[src/rtl/microseq_ctrl_if.sv]
// Bus between the microcode sequencer and its environment: instruction/flag
// inputs from the CPU core and the decoded control word going back out.
interface microseq_ctrl_if #(
  parameter int STEP_W = 3
);
  logic              ena;
  logic [3:0]        opcode;
  logic              flag_c;
  logic              flag_z;
  logic              resume;
  logic [14:0]       ctrl_out;
  logic [STEP_W-1:0] step;
  logic              instr_done;
  logic              halted;

  modport master (
    output ena, opcode, flag_c, flag_z, resume,
    input  ctrl_out, step, instr_done, halted
  );

  modport slave (
    input  ena, opcode, flag_c, flag_z, resume,
    output ctrl_out, step, instr_done, halted
  );
endinterface

[src/rtl/microseq_ctrl.sv]
// T-state microcode sequencer for the 8-bit CPU: early instruction end,
// conditional jumps on carry/zero, latched halt with resume, and an enable gate.
module microseq_ctrl #(
  parameter int T_STATES  = 6,
  parameter bit EARLY_END = 1'b1
) (
  input logic           clk,
  input logic           rst_n,
  microseq_ctrl_if.slave bus
);
  localparam int STEP_W = $clog2(T_STATES);
  localparam logic [STEP_W-1:0] STEP_MAX = STEP_W'(T_STATES - 1);

  typedef enum logic [0:0] {
    ST_RUN    = 1'b0,
    ST_HALTED = 1'b1
  } state_e;

  state_e            state_q, state_d;
  logic [STEP_W-1:0] step_q, step_d;
  logic              last_s;
  logic              hlt_s;
  logic [14:0]       ctrl_s;
  logic              done_s;

  // Index of the final microstep of each opcode (length - 1).
  function automatic logic [STEP_W-1:0] last_step(input logic [3:0] op);
    logic [STEP_W-1:0] l;
    case (op)
      4'h1, 4'h4:                             l = STEP_W'(3);
      4'h2, 4'h3:                             l = STEP_W'(4);
      4'h5, 4'h6, 4'h7, 4'h8, 4'hE, 4'hF:     l = STEP_W'(2);
      default:                                l = STEP_W'(1);
    endcase
    return l;
  endfunction

  // Control word for a given step in RUN; anything past an instruction's end is 0.
  function automatic logic [14:0] step_word(input logic [3:0] op, input logic [STEP_W-1:0] st,
                                            input logic c, input logic z);
    logic [14:0] w;
    case (st)
      STEP_W'(0): w = 15'h2002;
      STEP_W'(1): w = 15'h0A04;
      STEP_W'(2): begin
        case (op)
          4'h1, 4'h2, 4'h3, 4'h4: w = 15'h2400;
          4'h5:    w = 15'h0500;
          4'h6:    w = 15'h0401;
          4'h7:    w = c ? 15'h0401 : 15'h0000;
          4'h8:    w = z ? 15'h0401 : 15'h0000;
          4'hE:    w = 15'h0088;
          4'hF:    w = 15'h4000;
          default: w = 15'h0000;
        endcase
      end
      STEP_W'(3): begin
        case (op)
          4'h1:       w = 15'h0900;
          4'h2, 4'h3: w = 15'h0810;
          4'h4:       w = 15'h1080;
          default:    w = 15'h0000;
        endcase
      end
      STEP_W'(4): begin
        case (op)
          4'h2:    w = 15'h0140;
          4'h3:    w = 15'h0160;
          default: w = 15'h0000;
        endcase
      end
      default: w = 15'h0000;
    endcase
    return w;
  endfunction

  assign last_s = EARLY_END ? (step_q == last_step(bus.opcode)) : (step_q == STEP_MAX);
  assign hlt_s  = (state_q == ST_RUN) && (step_q == STEP_W'(2)) && (bus.opcode == 4'hF);

  // State and step registers.
  always_ff @(posedge clk) begin
    if (!rst_n) begin
      state_q <= ST_RUN;
      step_q  <= '0;
    end else begin
      state_q <= state_d;
      step_q  <= step_d;
    end
  end

  // Next-state: ena low freezes everything; HLT wins over the early-end wrap.
  always_comb begin
    state_d = state_q;
    step_d  = step_q;
    if (!bus.ena) begin
      state_d = state_q;
      step_d  = step_q;
    end else if (state_q == ST_HALTED) begin
      if (bus.resume) begin
        state_d = ST_RUN;
        step_d  = '0;
      end else begin
        state_d = ST_HALTED;
        step_d  = '0;
      end
    end else if (hlt_s) begin
      state_d = ST_HALTED;
      step_d  = '0;
    end else if (last_s) begin
      state_d = ST_RUN;
      step_d  = '0;
    end else begin
      state_d = ST_RUN;
      step_d  = step_q + STEP_W'(1);
    end
  end

  // Output decode, gated off during reset and while disabled.
  always_comb begin
    ctrl_s = 15'h0000;
    done_s = 1'b0;
    if (!rst_n || !bus.ena) begin
      ctrl_s = 15'h0000;
      done_s = 1'b0;
    end else if (state_q == ST_HALTED) begin
      ctrl_s = 15'h4000;
      done_s = 1'b0;
    end else begin
      ctrl_s = step_word(bus.opcode, step_q, bus.flag_c, bus.flag_z);
      done_s = last_s;
    end
  end

  assign bus.ctrl_out   = ctrl_s;
  assign bus.instr_done = done_s;
  assign bus.step       = step_q;
  assign bus.halted     = (state_q == ST_HALTED);
endmodule

[src/flat_wrapper.sv]
// flat-port wrapper written by rule: the top's interface ports become plain ports
module microseq_ctrl_flat 
#(
  parameter int T_STATES  = 6,
  parameter bit EARLY_END = 1'b1
)
  (clk, rst_n, bus_ena, bus_opcode, bus_flag_c, bus_flag_z, bus_resume, bus_ctrl_out, bus_step, bus_instr_done, bus_halted);
  microseq_ctrl_if #(.STEP_W(3)) bus_i ();
  input logic clk;
  input logic rst_n;
  input wire logic [$bits(bus_i.ena)-1:0] bus_ena;
  input wire logic [$bits(bus_i.opcode)-1:0] bus_opcode;
  input wire logic [$bits(bus_i.flag_c)-1:0] bus_flag_c;
  input wire logic [$bits(bus_i.flag_z)-1:0] bus_flag_z;
  input wire logic [$bits(bus_i.resume)-1:0] bus_resume;
  output wire logic [$bits(bus_i.ctrl_out)-1:0] bus_ctrl_out;
  output wire logic [$bits(bus_i.step)-1:0] bus_step;
  output wire logic [$bits(bus_i.instr_done)-1:0] bus_instr_done;
  output wire logic [$bits(bus_i.halted)-1:0] bus_halted;
  assign bus_i.ena = bus_ena;
  assign bus_i.opcode = bus_opcode;
  assign bus_i.flag_c = bus_flag_c;
  assign bus_i.flag_z = bus_flag_z;
  assign bus_i.resume = bus_resume;
  assign bus_ctrl_out = bus_i.ctrl_out;
  assign bus_step = bus_i.step;
  assign bus_instr_done = bus_i.instr_done;
  assign bus_halted = bus_i.halted;
  microseq_ctrl #(.T_STATES(T_STATES), .EARLY_END(EARLY_END)) u_core (.clk(clk), .rst_n(rst_n), .bus(bus_i));
endmodule
[config.mk]
export PLATFORM = ihp-sg13g2
export DESIGN_NAME = microseq_ctrl_flat
export DESIGN_NICKNAME = d
export VERILOG_FILES = /design/src/rtl/microseq_ctrl_if.sv /design/src/rtl/microseq_ctrl.sv /design/src/flat_wrapper.sv
export SDC_FILE = /design/constraint.sdc
export NUM_CORES = 1
export LEC_CHECK = 0
export BUFFER_PORTS_ARGS = -buffer_cell sg13g2_buf_1
export CAP_MARGIN = 10
export CORE_AREA = 24 24 87 90
export CTS_CLUSTER_DIAMETER = 80
export DETAILED_ROUTE_END_ITERATION = 6
export DIE_AREA = 0 0 111 114
export PLACE_DENSITY_LB_ADDON = 0.08
export RECOVER_POWER = 100
export SLEW_MARGIN = 20
export SYNTH_ARGS = -nofsm -noshare
export SYNTH_HDL_FRONTEND = slang
export SYNTH_SLANG_ARGS = --single-unit
[constraint.sdc]
create_clock -name clk -period 1.3 [get_ports clk]
set_clock_uncertainty 0.1 [all_clocks]
set_input_delay 0.065 -clock clk [delete_from_list [all_inputs] [get_ports clk]]
set_output_delay 0.065 -clock clk [all_outputs]
set_load 0.03 [all_outputs]
Word level (Yosys, flattened, before mapping)
Memories as Yosys holds them, arrays and structs flattened. Cells that the tools add are included.

Output and inout port bits: 20. Memories: 1. Word-level logic and storage cells: 44. Bits of input ports: 10. ROM bits: 48. Bits in registers: 4.

$add $sub $neg: 1. Muxes and demuxes: 16. Equality and inequality tests: 15. Bitwise gates (word level): 1. Reductions and logical operators: 8.

Memory list: (name not given) (words 16, width 3, rd ports 1, clocked after Yosys merged registers in 0, write ports 0, RTL line microseq_ctrl.sv:29) `case (op)`.

Operators by type and width (count): 15-bit case mux with 7 select lines (1); 15-bit case mux with 5 select lines (1); 13-bit case mux with 3 select lines (1); 15-bit two-way mux (2); 11-bit two-way mux (2); 9-bit case mux with 2 select lines (1); 4-bit by 3-bit == test with 1-bit output (second input constant) (4); 4-bit == test (second input constant) (3); 3-bit two-way mux (3); 4-bit by 2-bit == test with 1-bit output (second input constant) (2); 3-bit by 2-bit == test with 1-bit output (second input constant) (2); 1-bit two-way mux (5); 4-bit by 1-bit == test with 1-bit output (second input constant) (1); 4-bit OR reduction (1); 3-bit by 1-bit adder with 3-bit output (second input constant) (1); 3-bit by 1-bit == test with 1-bit output (second input constant) (1); 3-bit == test (1); 3-bit == test (second input constant) (1); 3-bit zero test (1); 1-bit logical AND (2); 1-bit zero test (2); 2-bit OR reduction (1); 1-bit logical OR (1); 1-bit NOT (1).

Longest topological paths before layout
Gate-level depths: netlist of the first run.

Word-level depth: 6. Mapped depth: 7. Depth with buffers taken out: 6.

Worst setup path before layout of the first run
Ideal clock, no wire load.

Path kind: reg2out. Start: register u_core.state_q (netlist: u_core.bus.halted). End: output bus_ctrl_out[7]. Setup slack: -0.042 ns. Buffers on the path: 0. Stages on the path, launching flop included: 7. Arrival: 1.177 ns. Data required time: 1.135 ns. Cells stage by stage: dfrbpq_1 -> nand3b_1 -> nor2_1 -> nand3_1 -> nor3_1 -> a21oi_1 -> nor3_1.

Cells in the longest elaborated chain, start to end: 2.

RTL lines: start, declared (RTL line microseq_ctrl.sv:19) `state_e state_q, state_d;`; start signal, assigned (RTL line microseq_ctrl.sv:86) `state_q <= state_d;`; 15-bit two-way mux (RTL line microseq_ctrl.sv:125) `end else if (state_q == ST_HALTED) begin`; 15-bit two-way mux (RTL line microseq_ctrl.sv:122) `if (!rst_n || !bus.ena) begin`; end, declared (RTL line flat_wrapper.sv:16) `output wire logic [$bits(bus_i.ctrl_out)-1:0] bus_ctrl_out;`.

No other way between the ends.

Worst setup path after layout of the first run
Same ends and word-level chain as after synthesis.

==> flow_summary.yaml, run 1 <==
run_status:
  status: "finished clean"
detailed_routing:
  ant_nets: 0
  firstDrtPassIters: 4
  avgViaCountPerCell: 5.32
  drt_iter0_drc: 48
  drcViolationCount: 0
  routed_wl_mm: 3.29
  wire_per_inst_um: 21.4
  wl_metal2_mm: 1.65
  routed-wl-metal3_mm: 1.62
  metal4_length_um: 21
  route.vias.total: 819
layout:
  fin_util_pct: 42.2
  seqCellArea_sq_um: 200
  area_growth_pct: 45.2
  diodes: 0
  fill_cells: 271
  fin_cells: 154
  nets: 166
  layout-drive-gt1-share_pct: 23.4
  multi_input_area_sq_um: 807
setup_path:
  crit_end: "bus_ctrl_out[7]"
  cp-end-kind: "output pin"
  start_kind: "register"
  crit_type: "register to output pin"
  cp.arrival_ps: 1130
  r2r-end: "u_core.bus.step[2]"
  worstSetupStartpoint: "u_core.bus.halted"
  r2r_start: "u_core.bus.step[0]"
  reg2reg_depth: 6
  r2r_slack_ps: 150
  cp_max_fo: 4
  critPathRequiredTime_ps: 1130
run:
  max-cap-violations: 0
global_route:
  grt_pass1_wl_mm: 5.24
  grt_antenna_before_repair: 0
  grt_max_degree: 9
  grt.total_usage_pct: 3.70
  grt.overflow.total: 0
  grt_pass1_vias: 854
logic_synthesis:
  synth_area_leaders: "dfrbpq_1 (18%), nor2_1 (7.2%), nand2_1 (6.6%)"
  synth.distinct_cells: 28
  yosysMostFrequentCell: "nor2_1"
  yosys.area.top_type: "dfrbpq_1"
  yosysSeqAreaShare_pct: 17.7
  ys_seq_elements: 4
  synthCells: 97
  synth.top_cells.by_count: "nor2_1 (11), nand2_1 (10), o21ai_1 (8), and2_1 (7), nor3_1 (7)"
  yosysWarnings: 1
  synth_ff_type: "dfrbpq_1"
  netlist_area_sq_um: 1100
  avgSynthCellArea_sq_um: 11.4
  netlist.area_leader.share_pct: 17.7
clock_tree:
  cts.sinks: 4
  clockBufferDepth: 2
  tritoncts: "built"
  clock_latency_ps: 140
  cts-hold-fix-buffers: 0
  cts_max_level: 1
  cts_buffers: 3
  cts-root-buf: "buf_2"
  clk_pin_slew_worst_paths_ps: 30
sta:
  rsz0062_at_grt: "yes"
  fin_crit_sh_pct: 99.3
  max_slew_margin_pct: 93.2
  setup-violations-final: 0
  slew_violations: 0
  period_minus_slack_ps: 1290
  max_freq_mhz: 774
  worst_slew_pin_slew_ps: 170
  hold_viol: 0
  totalNegativeSetupSlack_ps: 0
  drv_fanout: 0
  hold_ws_ps: 60.5
die:
  chipWidth_um: 111
  start_util_pct: 29.1
  die_height_um: 114
  ios: 30
  die_area_sq_um: 12700
  num_rows: 16
  tap-cell-count: 0
  core_sq_um: 3800
power_and_ir_drop:
  power_density_nw_per_um2: 338
  p_int_mw: 0.333
  p_sw_share_pct: 38.5
  power.net_switching_mw: 0.209
  peakVddDrop_mv: 4.50
  seqPwrFrac_pct: 39.8
  combPwrFrac_pct: 46.2
  p_leak_nw: 141
  p_clk_share_pct: 13.9
place:
  port_buffers: 29
  dp.cells: 143
  gp_congestion: 0.507
  hpwlAfterDp_mm: 2.76
worst_hold_path:
  hp-class: "input pin to register"
## sequential cells by signal, indices dropped and copies added, names as in the netlist
name and flops:
u_core.bus.step 3, u_core.bus.halted 1
## cells by family (layout without fill, tap and decap cells)
kind of cell              count (synthesis)  after routing  synth area share (%)
xor gates and xnor gates                  2              2                  2.63
buffers and inverters                    12             66                  14.1
DFF                                       4              4                  17.7
AOI/OAI and AO/OA                        22             22                  20.2
other                                     1              4                 0.657
and+or+nand+nor                          56             56                  44.7
## per-layer routing
layer	GRT usage, %	share of wire, %
Metal2	8.72	50
Metal3	6.37	49
Metal4	0	0.64
Metal5	0	0
## worst min-delay path by stage
| stage | startpoint | to | slack, ps | depth (start not counted) |
|---|---|---|---|---|
| after detailed placement | bus_resume | u_core.bus.halted | 200 | 4 |
| after global routing | bus_resume | u_core.bus.halted | 80 | 4 |
| after global placement | bus_resume | u_core.bus.halted | 190 | 4 |
| final | bus_resume | u_core.bus.halted | 60 | 4 |
| after floorplan | rst_n | u_core.bus.halted | 70 | 2 |
| after CTS | bus_resume | u_core.bus.halted | 50 | 4 |
## per-stage QoR
stage,instance area (sq um),setup WS [ps],total power [mW]
finish,1600,8.78,0.542
global placement,1380,-22.5,0.450
detailed placement,1380,16.1,0.445
floorplan,1140,36.6,0.379
CTS,1460,-1.92,0.528
global route,1600,-75.1,0.585
## power groups by stage
stage / Combinational, mW / Sequential [mW] / Clock, mW
finish: 0.251 / 0.216 / 0.0755
global route: 0.283 / 0.217 / 0.0852
CTS: 0.239 / 0.212 / 0.0773
detailed placement: 0.231 / 0.214 / 0
global placement: 0.234 / 0.216 / 0
floorplan: 0.160 / 0.219 / 0
## cell type report
cell class	count	area share, %
clock buffer	3	1.70
inverter	5	1.81
multi-input combinational	80	50.3
sequential	4	12.4
tie	4	1.81
timing repair buffer	58	31.9
## critical path, stage by stage, from the launching register on
cell and delay, ps:
dfrbpq_2 180, nand3b_1 100, buf_4 100, nor2_2 50, nand3_1 140, nor3_2 130
a21oi_2 50, nor3_2 120, buf_8 110
## cell usage in the layout, fill, tap and decap left out, types with 2 or more instances in the layout
| cell | instances |
|---|---|
| buf_1 | 41 |
| buf_2 | 14 |
| nand2_1 | 10 |
| nor2_1 | 9 |
| o21ai_1 | 8 |
| and2_1 | 6 |
| nand3_1 | 5 |
| a21oi_1 | 5 |
| inv_1 | 4 |
| a22oi_1 | 4 |
| nor3_2 | 4 |
| tiehi | 4 |
| nor3_1 | 3 |
| nor2_2 | 3 |
| nor2b_1 | 3 |
| a21o_1 | 3 |
| buf_4 | 3 |
| buf_8 | 3 |
| xnor2_1 | 2 |
| nand4_1 | 2 |
| dfrbpq_2 | 2 |
| dfrbpq_1 | 2 |
## timing repair
action	CTS	global route
resized for setup	6	29
setup buffers	4	4
pin swaps	1	5
endpoints found under the hold margin	0	0
endpoints found under the setup margin	7	13
Note: power is estimated with default switching activity, not from simulation.
==> inputs of run 2 (changes only) <==
==> constraint.sdc (replaced) <==
create_clock -name clk -period 1.3 [get_ports clk]
set_clock_uncertainty 0.1 [all_clocks]
set_input_delay 0 -clock clk [delete_from_list [all_inputs] [get_ports clk]]
set_output_delay 0 -clock clk [all_outputs]
set_load 0.03 [all_outputs]
==> flow_summary.yaml, run 2 (synthesis gave the netlist of run 1 again) <==
die:
  die_height_um: 114
  tap-cell-count: 0
  start_util_pct: 29.1
  chipWidth_um: 111
  ios: 30
  die_area_sq_um: 12700
  num_rows: 16
  core_sq_um: 3800
place:
  place_area_sq_um: 1360
  port_buffers: 29
  dp.cells: 140
  gp_congestion: 0.500
  hpwlAfterDp_mm: 2.68
layout:
  design_area_sq_um: 1640
  final_common_cell: "buf_1"
  fin_cells: 160
  diodes: 0
  largest_reg_flops: 3
  nets: 172
  final_cell_mix: "buf_1 (48), buf_2 (12), nand2_1 (10)"
  area_growth_pct: 48.1
  layout-drive-gt1-share_pct: 18.1
  fill_cells: 280
global_route:
  grt_use_metal2_pct: 8.87
  use_metal3_pct: 6.62
  grt_pass1_wl_mm: 5.40
  grt_max_degree: 9
  top_usage_layer: "Metal2"
  grt_pass1_vias: 890
  grt.total_usage_pct: 3.80
  metal4_usage_pct: 0
  grt_antenna_before_repair: 0
  grt.overflow.total: 0
run:
  max-cap-violations: 0
sta:
  hold_viol: 0
  totalNegativeSetupSlack_ps: 0
  max_freq_mhz: 833
  rsz0062_at_grt: "yes"
  worst_slew_pin_slew_ps: 237
  setup-violations-final: 0
  period_minus_slack_ps: 1200
  hold_ws_ps: 86.9
  fin_crit_sh_pct: 92.4
  max_slew_margin_pct: 90.6
  drv_fanout: 0
  slew_violations: 0
clock_tree:
  tritoncts: "built"
  cts.sinks: 4
  cts-root-buf: "buf_2"
  clock_latency_ps: 130
  cts_max_level: 1
  clk_pin_slew_worst_paths_ps: 30
  cts_buffers: 3
  clockBufferDepth: 2
setup_path:
  crit_type: "register to output pin"
  critPathRequiredTime_ps: 1200
  cp.arrival_ps: 1100
  start_kind: "register"
  cp-end-kind: "output pin"
  r2r_slack_ps: 150
  cp_max_fo: 6
power_and_ir_drop:
  power_density_nw_per_um2: 336
  combPwrFrac_pct: 48.1
  power.net_switching_mw: 0.208
  p_int_mw: 0.342
  peakVddDrop_mv: 1.71
  p_sw_share_pct: 37.8
  seqPwrFrac_pct: 38.4
  p_leak_nw: 136
  p_clk_share_pct: 13.5
detailed_routing:
  wire_per_inst_um: 21.5
  avgViaCountPerCell: 5.29
  route.vias.total: 846
  ant_nets: 0
  firstDrtPassIters: 4
  drcViolationCount: 0
  drt_iter0_drc: 58
  routed_wl_mm: 3.44
run_status:
  status: "finished clean"
worst_hold_path:
  hp-class: "input pin to register"
-- run 2: routing by layer --
metal / vias to the layer above / routed length, um
Metal1: 457 / -
Metal2: 378 / 1770
Metal3: 11 / 1650
Metal4: 0 / 23
Metal5: - / 0
-- run 2: power groups by stage --
stage | clock (mW) | sequential (mW) | combinational (mW)
after floorplan | 0 | 0.219 | 0.159
after global placement | 0 | 0.214 | 0.236
after detailed placement | 0 | 0.212 | 0.234
after CTS | 0.0774 | 0.211 | 0.243
after global routing | 0.0853 | 0.215 | 0.296
final | 0.0743 | 0.211 | 0.265
-- run 2: metrics by stage --
| step | setup WS (ps) | power, mW | utilization (%) |
|---|---|---|---|
| floorplan | 22.9 | 0.378 | - |
| global placement | 29.3 | 0.450 | 35.7 |
| detailed placement | 57.3 | 0.446 | 35.7 |
| CTS | 19.9 | 0.531 | 39.3 |
| global route | -18.1 | 0.596 | 43.0 |
| finish | 99.4 | 0.551 | 43.0 |
-- run 2: worst paths after layout --
check / start / end / cells past startpoint
worst min-delay path: bus_ena / u_core.bus.step[0] / 4
worst max register to register: u_core.bus.halted / u_core.bus.step[2] / 8
worst min register to register: u_core.bus.step[0] / u_core.bus.step[0] / 3
worst max-delay path: u_core.bus.step[2] / bus_instr_done / 4
-- run 2: critical path, stage by stage, from the launching register on --
cell and delay (ps):
dfrbpq_1 250, nand3_1 120, a221oi_1 270, and3_1 170, buf_1 150
-- run 2: layout make-up --
class / instances / area (sq um) / share of cell area [%]
flip-flops and latches: 4 / 198 / 12.1
repair buffers: 64 / 553 / 33.8
tie cells: 4 / 29.0 / 1.77
clock buffers: 3 / 27.2 / 1.66
multi-input cells: 80 / 802 / 49.0
inverters: 5 / 27.2 / 1.66
-- run 2: timing repair --
action,4_1_cts,5_1_grt
endpoints found under the hold margin,1,0
setup endpoints to repair,5,11
pin swaps,2,7
setup buffers,8,7
hold buffers,2,0
gates resized for setup,4,20
==> inputs of run 3 (changes only) <==
--- a/config.mk
+++ b/config.mk
@@ -11,7 +11,7 @@
 export CTS_CLUSTER_DIAMETER = 80
 export DETAILED_ROUTE_END_ITERATION = 6
 export DIE_AREA = 0 0 111 114
-export PLACE_DENSITY_LB_ADDON = 0.08
+export PLACE_DENSITY = 0.58
 export RECOVER_POWER = 100
 export SLEW_MARGIN = 20
 export SYNTH_ARGS = -nofsm -noshare
==> flow_summary.yaml, run 3 (synthesis gave the netlist of run 1 again) <==
die:
  num_rows: 16
  start_util_pct: 29.1
  chipWidth_um: 111
  tap-cell-count: 0
  core_sq_um: 3800
  die_height_um: 114
  die_area_sq_um: 12700
  ios: 30
detailed_routing:
  routed_wl_mm: 3.12
  ant_nets: 0
  drt_iter0_drc: 31
  drcViolationCount: 0
  firstDrtPassIters: 4
  avgViaCountPerCell: 5.53
  wire_per_inst_um: 21.4
  route.vias.total: 808
setup_path:
  r2r_slack_ps: 150
  reg2reg_depth: 8
  cp-end-kind: "output pin"
  cp.arrival_ps: 1120
  critPathRequiredTime_ps: 1200
  start_kind: "register"
  r2r-end: "u_core.bus.step[2]"
  cp_max_fo: 4
  r2r_start: "u_core.bus.halted"
  crit_type: "register to output pin"
sta:
  setup-violations-final: 0
  hold_ws_ps: 3.15
  slew_violations: 0
  max_slew_margin_pct: 93.1
  worst_slew_pin_slew_ps: 174
  drv_fanout: 0
  max_freq_mhz: 823
  period_minus_slack_ps: 1220
  fin_crit_sh_pct: 93.5
  totalNegativeSetupSlack_ps: 0
  hold_viol: 0
place:
  hpwlAfterDp_mm: 2.69
  port_buffers: 29
  gp_congestion: 0.528
  place_area_sq_um: 1320
clock_tree:
  clockBufferDepth: 2
  tritoncts: "built"
  cts.sinks: 4
  cts_max_level: 1
  clk_pin_slew_worst_paths_ps: 30
  clock_latency_ps: 130
  cts_buffers: 3
  cts-root-buf: "buf_2"
worst_hold_path:
  min_from: "bus_resume"
  hp-class: "input pin to register"
  hold_end: "u_core.bus.halted"
  holdPathStages: 4
layout:
  largest_reg_flops: 3
  final_common_cell: "buf_1"
  diodes: 0
  area_growth_pct: 33.8
  final_cell_mix: "buf_1 (41), nand2_1 (10), nor2_1 (9), buf_2 (9), o21ai_1 (8)"
  layout-drive-gt1-share_pct: 17.1
  nets: 158
  fin_util_pct: 38.9
  design_area_sq_um: 1480
global_route:
  grt_max_degree: 9
  grt.overflow.total: 0
  grt.total_usage_pct: 3.44
  grt_pass1_vias: 780
  grt_antenna_before_repair: 0
  grt_pass1_wl_mm: 4.96
power_and_ir_drop:
  power_density_nw_per_um2: 362
  peakVddDrop_mv: 2.38
  p_leak_nw: 145
  power_mw: 0.536
run_status:
  status: "finished clean"
run:
  max-cap-violations: 0
run 3: cell count changes in the layout (fill, tap and decap cells not counted), sizes merged:
cell and delta:
buf -13, dlygate4sd3 -1
run 3: worst max-delay path by stage:
stage	slack (ps)	startpoint	to
3_3_place_gp	130	u_core.bus.halted	bus_ctrl_out[12]
4_1_cts	1	u_core.bus.halted	bus_ctrl_out[14]
5_1_grt	-3	u_core.bus.halted	bus_ctrl_out[12]
3_5_place_dp	100	bus_opcode[3]	u_core.bus.step[2]
2_1_floorplan	20	u_core.bus.halted	bus_ctrl_out[7]
6_report	80	u_core.bus.halted	bus_ctrl_out[14]
run 3: repair_timing:
action | CTS | global route
resized for setup | 3 | 21
endpoints found under the setup margin | 4 | 10
hold endpoints to repair | 1 | 0
pin swaps | 0 | 3
hold buffers | 1 | 0
setup buffers | 1 | 3
run 3: power breakdown:
part           switching, mW  total (mW)  internal (mW)
Combinational          0.153       0.244         0.0906
Sequential            0.0224       0.218          0.196
Clock                 0.0286      0.0737         0.0449
run 3: worst max-delay path, cell delays in order, from the launching register on:
cell and delay [ps]:
dfrbpq_2 190, nand3b_1 160, or2_2 190, nor2_2 60, nand4_1 180, nand2_1 80
buf_4 120
run 3: routing by layer:
layer	routed length [um]	global-route usage (%)	share of wire, %	vias up
Metal2	1780	9.45	57	359
Metal1	-	-	-	432
Metal5	0	0	0	-
Metal3	1300	4.94	42	17
Metal4	45	0	1.4	0
run 3: cell type report:
class                           count  area, sq um
Tie cell                            4         29.0
Fill cell                         279         2320
Inverter                            5         29.0
Timing Repair Buffer               50          397
Multi-Input combinational cell     80          795
Sequential cell                     4          201
Clock buffer                        3         27.2
run 3: per-stage QoR:
stage,worst slack (ps),std cells
floorplan,22.9,100
global placement,132,138
detailed placement,98.4,138
CTS,1.08,143
global route,-2.63,146
finish,84.6,146
